<file path="src/rtl/regfile_wb_arbiter_if.sv">
// Writeback bus bundle for the register-file write-port arbiter.
// The slave modport faces the arbiter; the master modport faces the core/MDU side.
interface regfile_wb_arbiter_if;
    logic        pipe_wb_valid;
    logic [4:0]  pipe_wb_addr;
    logic [31:0] pipe_wb_data;
    logic        mdu_wb_valid;
    logic        mdu_wb_ready;
    logic [4:0]  mdu_wb_addr;
    logic [31:0] mdu_wb_data;
    logic        issue_valid;
    logic [4:0]  issue_rd;
    logic [4:0]  rs1_addr;
    logic [4:0]  rs2_addr;
    logic        rs1_busy;
    logic        rs2_busy;
    logic        stall_req;
    logic        RegWrite;
    logic [4:0]  WriteAddr;
    logic [31:0] WriteData;

    modport slave (
        input  pipe_wb_valid, pipe_wb_addr, pipe_wb_data,
        input  mdu_wb_valid, mdu_wb_addr, mdu_wb_data,
        input  issue_valid, issue_rd, rs1_addr, rs2_addr,
        output mdu_wb_ready, rs1_busy, rs2_busy, stall_req,
        output RegWrite, WriteAddr, WriteData
    );

    modport master (
        output pipe_wb_valid, pipe_wb_addr, pipe_wb_data,
        output mdu_wb_valid, mdu_wb_addr, mdu_wb_data,
        output issue_valid, issue_rd, rs1_addr, rs2_addr,
        input  mdu_wb_ready, rs1_busy, rs2_busy, stall_req,
        input  RegWrite, WriteAddr, WriteData
    );
endinterface

</file>
<file path="src/rtl/regfile_wb_arbiter.sv">
// Merges pipeline WB and MDU results onto the single register-file write port,
// and keeps a pending-destination scoreboard for MDU RAW hazard detection.
module regfile_wb_arbiter #(
    parameter int MAX_WAIT = 4
) (
    input  logic                  clk,
    input  logic                  rst,
    regfile_wb_arbiter_if.slave   bus
);
    localparam int CW = $clog2(MAX_WAIT) + 1;

    typedef enum logic [1:0] {IDLE, HELD, FORCE} state_t;

    state_t        state, state_next;
    logic [CW-1:0] wait_cnt, wait_cnt_next;
    logic [4:0]    hold_addr;
    logic [31:0]   hold_data;
    logic          hold_load;
    logic [31:0]   pending, pending_next;
    logic          we_next;
    logic [4:0]    waddr_next;
    logic [31:0]   wdata_next;
    logic          clr_valid;
    logic [4:0]    clr_addr;
    logic          reg_write;
    logic [4:0]    write_addr;
    logic [31:0]   write_data;

    assign bus.mdu_wb_ready = (state == IDLE);
    assign bus.stall_req    = (state == FORCE);
    assign bus.RegWrite     = reg_write;
    assign bus.WriteAddr    = write_addr;
    assign bus.WriteData    = write_data;
    assign bus.rs1_busy     = pending[bus.rs1_addr];
    assign bus.rs2_busy     = pending[bus.rs2_addr];

    always_comb begin
        state_next    = state;
        wait_cnt_next = wait_cnt;
        hold_load     = 1'b0;
        we_next       = 1'b0;
        waddr_next    = 5'd0;
        wdata_next    = 32'd0;
        clr_valid     = 1'b0;
        clr_addr      = 5'd0;

        // The pipeline owns the port whenever it is valid, even for a discarded x0 write.
        if (bus.pipe_wb_valid && (bus.pipe_wb_addr != 5'd0)) begin
            we_next    = 1'b1;
            waddr_next = bus.pipe_wb_addr;
            wdata_next = bus.pipe_wb_data;
        end

        case (state)
            IDLE: begin
                if (bus.mdu_wb_valid && (bus.mdu_wb_addr != 5'd0)) begin
                    if (bus.pipe_wb_valid) begin
                        hold_load     = 1'b1;
                        wait_cnt_next = '0;
                        state_next    = HELD;
                    end else begin
                        we_next    = 1'b1;
                        waddr_next = bus.mdu_wb_addr;
                        wdata_next = bus.mdu_wb_data;
                        clr_valid  = 1'b1;
                        clr_addr   = bus.mdu_wb_addr;
                    end
                end
            end
            HELD, FORCE: begin
                if (!bus.pipe_wb_valid) begin
                    we_next       = 1'b1;
                    waddr_next    = hold_addr;
                    wdata_next    = hold_data;
                    clr_valid     = 1'b1;
                    clr_addr      = hold_addr;
                    wait_cnt_next = '0;
                    state_next    = IDLE;
                end else if (state == HELD) begin
                    if (wait_cnt == CW'(MAX_WAIT - 1)) begin
                        state_next = FORCE;
                    end
                    if (wait_cnt < CW'(MAX_WAIT)) begin
                        wait_cnt_next = wait_cnt + CW'(1);
                    end
                end
            end
            default: begin
                state_next = IDLE;
            end
        endcase
    end

    // A new issue to the same register on the clearing edge must stay pending.
    always_comb begin
        pending_next = pending;
        if (clr_valid) begin
            pending_next[clr_addr] = 1'b0;
        end
        if (bus.issue_valid && (bus.issue_rd != 5'd0)) begin
            pending_next[bus.issue_rd] = 1'b1;
        end
        pending_next[0] = 1'b0;
    end

    always_ff @(posedge clk or negedge rst) begin
        if (!rst) begin
            state      <= IDLE;
            wait_cnt   <= '0;
            hold_addr  <= 5'd0;
            hold_data  <= 32'd0;
            pending    <= 32'd0;
            reg_write  <= 1'b0;
            write_addr <= 5'd0;
            write_data <= 32'd0;
        end else begin
            state      <= state_next;
            wait_cnt   <= wait_cnt_next;
            pending    <= pending_next;
            reg_write  <= we_next;
            write_addr <= waddr_next;
            write_data <= wdata_next;
            if (hold_load) begin
                hold_addr <= bus.mdu_wb_addr;
                hold_data <= bus.mdu_wb_data;
            end
        end
    end
endmodule
</file>
<file path="src/flat_wrapper.sv">
// flat-port wrapper written by rule: the top's interface ports become plain ports
module regfile_wb_arbiter_flat 
#(
    parameter int MAX_WAIT = 4
)
  (clk, rst, bus_pipe_wb_valid, bus_pipe_wb_addr, bus_pipe_wb_data, bus_mdu_wb_valid, bus_mdu_wb_addr, bus_mdu_wb_data, bus_issue_valid, bus_issue_rd, bus_rs1_addr, bus_rs2_addr, bus_mdu_wb_ready, bus_rs1_busy, bus_rs2_busy, bus_stall_req, bus_RegWrite, bus_WriteAddr, bus_WriteData);
  regfile_wb_arbiter_if bus_i ();
  input  logic clk;
  input  logic rst;
  input wire logic [$bits(bus_i.pipe_wb_valid)-1:0] bus_pipe_wb_valid;
  input wire logic [$bits(bus_i.pipe_wb_addr)-1:0] bus_pipe_wb_addr;
  input wire logic [$bits(bus_i.pipe_wb_data)-1:0] bus_pipe_wb_data;
  input wire logic [$bits(bus_i.mdu_wb_valid)-1:0] bus_mdu_wb_valid;
  input wire logic [$bits(bus_i.mdu_wb_addr)-1:0] bus_mdu_wb_addr;
  input wire logic [$bits(bus_i.mdu_wb_data)-1:0] bus_mdu_wb_data;
  input wire logic [$bits(bus_i.issue_valid)-1:0] bus_issue_valid;
  input wire logic [$bits(bus_i.issue_rd)-1:0] bus_issue_rd;
  input wire logic [$bits(bus_i.rs1_addr)-1:0] bus_rs1_addr;
  input wire logic [$bits(bus_i.rs2_addr)-1:0] bus_rs2_addr;
  output wire logic [$bits(bus_i.mdu_wb_ready)-1:0] bus_mdu_wb_ready;
  output wire logic [$bits(bus_i.rs1_busy)-1:0] bus_rs1_busy;
  output wire logic [$bits(bus_i.rs2_busy)-1:0] bus_rs2_busy;
  output wire logic [$bits(bus_i.stall_req)-1:0] bus_stall_req;
  output wire logic [$bits(bus_i.RegWrite)-1:0] bus_RegWrite;
  output wire logic [$bits(bus_i.WriteAddr)-1:0] bus_WriteAddr;
  output wire logic [$bits(bus_i.WriteData)-1:0] bus_WriteData;
  assign bus_i.pipe_wb_valid = bus_pipe_wb_valid;
  assign bus_i.pipe_wb_addr = bus_pipe_wb_addr;
  assign bus_i.pipe_wb_data = bus_pipe_wb_data;
  assign bus_i.mdu_wb_valid = bus_mdu_wb_valid;
  assign bus_i.mdu_wb_addr = bus_mdu_wb_addr;
  assign bus_i.mdu_wb_data = bus_mdu_wb_data;
  assign bus_i.issue_valid = bus_issue_valid;
  assign bus_i.issue_rd = bus_issue_rd;
  assign bus_i.rs1_addr = bus_rs1_addr;
  assign bus_i.rs2_addr = bus_rs2_addr;
  assign bus_mdu_wb_ready = bus_i.mdu_wb_ready;
  assign bus_rs1_busy = bus_i.rs1_busy;
  assign bus_rs2_busy = bus_i.rs2_busy;
  assign bus_stall_req = bus_i.stall_req;
  assign bus_RegWrite = bus_i.RegWrite;
  assign bus_WriteAddr = bus_i.WriteAddr;
  assign bus_WriteData = bus_i.WriteData;
  regfile_wb_arbiter #(.MAX_WAIT(MAX_WAIT)) u_core (.clk(clk), .rst(rst), .bus(bus_i));
endmodule
</file>
<file path="config.mk">
export PLATFORM = asap7
export DESIGN_NAME = regfile_wb_arbiter_flat
export DESIGN_NICKNAME = d
export VERILOG_FILES = /design/src/rtl/regfile_wb_arbiter_if.sv /design/src/rtl/regfile_wb_arbiter.sv /design/src/flat_wrapper.sv
export SDC_FILE = /design/constraint.sdc
export NUM_CORES = 1
export LEC_CHECK = 0
export ABC_AREA = 1
export BUFFER_PORTS_ARGS = -buffer_cell BUFx2_ASAP7_75t_R
export CORE_UTILIZATION = 51
export CORNER = TC
export DETAILED_ROUTE_END_ITERATION = 10
export GPL_ROUTABILITY_DRIVEN = 0
export HOLD_SLACK_MARGIN = 15.0
export PLACE_DENSITY = 0.81
export SLEW_MARGIN = 20
export SYNTH_ARGS = -nofsm -noshare
export SYNTH_HDL_FRONTEND = slang
export SYNTH_SLANG_ARGS = --single-unit
</file>
<file path="constraint.sdc">
# times in ps, capacitances in fF
create_clock -name clk -period 290 [get_ports clk]
set_input_delay 29 -clock clk [delete_from_list [all_inputs] [get_ports clk]]
set_output_delay 29 -clock clk [all_outputs]
set_load 0.5 [all_outputs]
</file>
==> flow_summary.toml <==
[run_status]
status = "finished with violations"
violations = "setup timing"

[power]
powerDensity_nw_per_um2 = 14850
power_uw = 2017
p_leak_uw = 0.09388
ir_drop_mv = 4.735

[final_layout]
diodes = 0
final_nets = 1289
final_layout_size_suffix_gt1_share_pct = 45.17
areaGrowthSynthToFinish_pct = 45.89

[sta]
tightest_slew_ps = 140.5
min_period_over_period_pct = 104.0
relSlewSlack_pct = 56.08
hold_viol_final = 0
final_max_slew_viol_count = 0
setup_viol = 27
min_period_ps = 301.5
rsz0062_at_grt = "yes"
fmax_ghz = 3.317
skew_ps = 6.341
setup_ws_ps = -11.49

[route]
avgViaCountPerCell = 6.492
antenna_left = 0
drcViolationCount = 0
wl_per_cell_um = 1.959
vias = 8426
drt-initial-drc-count = 245
routed_wirelength_um = 2543
drt-pass1-iter-count = 4

[worst_setup_path]
cpPeakStageDelay_ps = 75
critical-path-slowest-cell = "DFFASRHQNx1"
reg2reg_slack_ps = -11
worstSetupStartpointType = "register"
critPathRequiredTime_ps = 340
worstSetupEndpointType = "register"
critical_path.max_fanout = 8
arrival_ps = 351
criticalPathCategory = "register to register"
crit_chain = "BUFx3 > NAND3x1 > NOR2x1 > NAND2x1 > OAI21x1 > NAND2x2 > NOR2x1 > OAI21x1"

[floorplanning]
boundaryPins = 136
dieArea_um2 = 240.6
row_count = 49
start_util_pct = 52.35
die_x_um = 15.51
core_um2 = 177.9
die_y_um = 15.51

[synthesis]
synthArstFlopShare_pct = 100.0
synth.cell_area_um2 = 93.12
ys_types = 27
synth_ff_type = "DFFASRHQNx1"
synthTopCellsByArea = "DFFASRHQNx1 45%, NAND2x1 10%, OAI21x1 7.0%"
yosysSeqAreaShare_pct = 45.19
syn_avg_cell_area_um2 = 0.1402
yosysMostFrequentCell = "DFFASRHQNx1"
yosysTopAreaCell = "DFFASRHQNx1"
yosysWarnings = 1
synthCells = 664
ys_top_cells_by_count = "111 x DFFASRHQNx1, 108 x NAND2x1, 94 x INVx1"
ys_ff_latch = 111
synth_top_area_share_pct = 45.19

[job]
cap_violations = 0

[min_path]
hp-class = "input port to register"

[clock_network]
cts-root-buf = "BUFx4"
clock_latency_ps = 71
ctsHtreeMaxLevel = 3
cts_tree = "built"
clockBufferDepth = 2
clock_sinks = 111
cts_buffers = 9
path_clk_slew_ps = 34

[global_route]
grt_pass1_vias = 7667
grt_max_degree = 50
grt_first_pass_wirelength_um = 3687
grt_util_all_layers_pct = 11.77
grt_remaining_overflow = 0

[place]
dpl.hpwl_um = 1506
place_ws_ps = -8.575
portBuffers = 135
-- logic make-up after synthesis --
kind of cell	share of synthesized area, %
flops	45.19
other cells	0.04697
xor+xnor	0.3444
buf+inv	7.186
compound gates	24.55
simple gates	22.69
-- final timing paths --
path                                                  to  cells past startpoint           startpoint
worst max-delay path                  u_core.pending[13]                      8      u_core.state[1]
worst min-delay path            u_core.bus.WriteData[29]                      4  bus_mdu_wb_data[29]
worst max register to register        u_core.pending[13]                      8      u_core.state[1]
worst min register to register        u_core.wait_cnt[1]                      1   u_core.wait_cnt[1]
max in group asynchronous              u_core.pending[5]                      5                  rst
min in group asynchronous       u_core.bus.WriteData[12]                      5                  rst
-- worst max-delay path: cells and delay by family (launching register included) --
family / cells / cell delay (ps)
AND/OR/NAND/NOR: 5 / 130
buffers and inverters: 1 / 33
AO/OA/AOI/OAI: 2 / 40
flip-flops: 1 / 75
-- placed cells by master (no fill, tap or decap), types with 7 or more instances in the layout --
master and n:
DFFASRHQNx1 111, AO21x1 28, OAI21x1 56, AND3x1 13
NAND2x2 12, NAND2x1 101, AOI21x1 26, AO221x1 32
BUFx3 41, INVx1 91, OA21x2 40, BUFx4 9
BUFx2 393, AOI211x1 12, AND2x2 13, OR3x1 7
NOR2x1 58, TIEHIx1 111
-- timing repair --
action,in CTS,in global routing
gates resized for setup,5,17
cloned,0,1
setup buffers,10,8
hold buffers,207,53
endpoints found under the hold margin,132,33
setup endpoints to repair,44,82
pin swaps,18,16
-- report_power, final --
part / switching, uW / leakage [uW] / internal [uW]
Combinational: 467 / 0.0719 / 476
Sequential: 145 / 0.0199 / 680
Clock: 172 / 0.00211 / 76.6
-- sequential cells by signal, summed over array words and instances, names as in the netlist --
signal	count
u_core.bus.RegWrite	1
u_core.bus.WriteAddr	5
u_core.bus.WriteData	32
u_core.hold_addr	5
u_core.hold_data	32
u_core.pending	31
u_core.state	2
u_core.wait_cnt	3
-- metal layers --
metal | wire, um | track usage [%] | part of all wire [%] | vias up
M1 | - | - | - | 3123
M2 | 770 | 25.21 | 30 | 4471
M3 | 1373 | 25.19 | 54 | 693
M4 | 250 | 2.289 | 9.8 | 135
M5 | 145 | 4.656 | 5.7 | 2
M6 | 0 | 0 | 0 | 2
M7 | 3 | 0 | 0.12 | -
-- through the flow --
stage          TNS [ps]  cell area (um^2)  instances  hold WS (ps)  util [%]
5_1_grt          -386.8             135.9       1298         16.01     76.37
6_report         -119.9             135.9       1298         19.03     76.37
3_5_place_dp     -32.18             111.4       1003         47.37     62.63
3_3_place_gp    -0.5196             111.4       1003         47.67     62.63
4_1_cts          -84.46             129.8       1236         7.721     72.95
2_1_floorplan    -32.25             97.96        774         7.837         -
-- final cells by class --
type	instances	area [um^2]
Multi-Input combinational cell	423	45.36
Sequential cell	111	42.08
Fill cell	792	42.03
Timing Repair Buffer	443	34.12
Tie cell	111	4.855
Inverter	96	4.272
Tap cell	98	2.858
Clock inverter	6	1.327
Clock buffer	10	0.9914
Note: power is estimated with default switching activity, not from simulation.
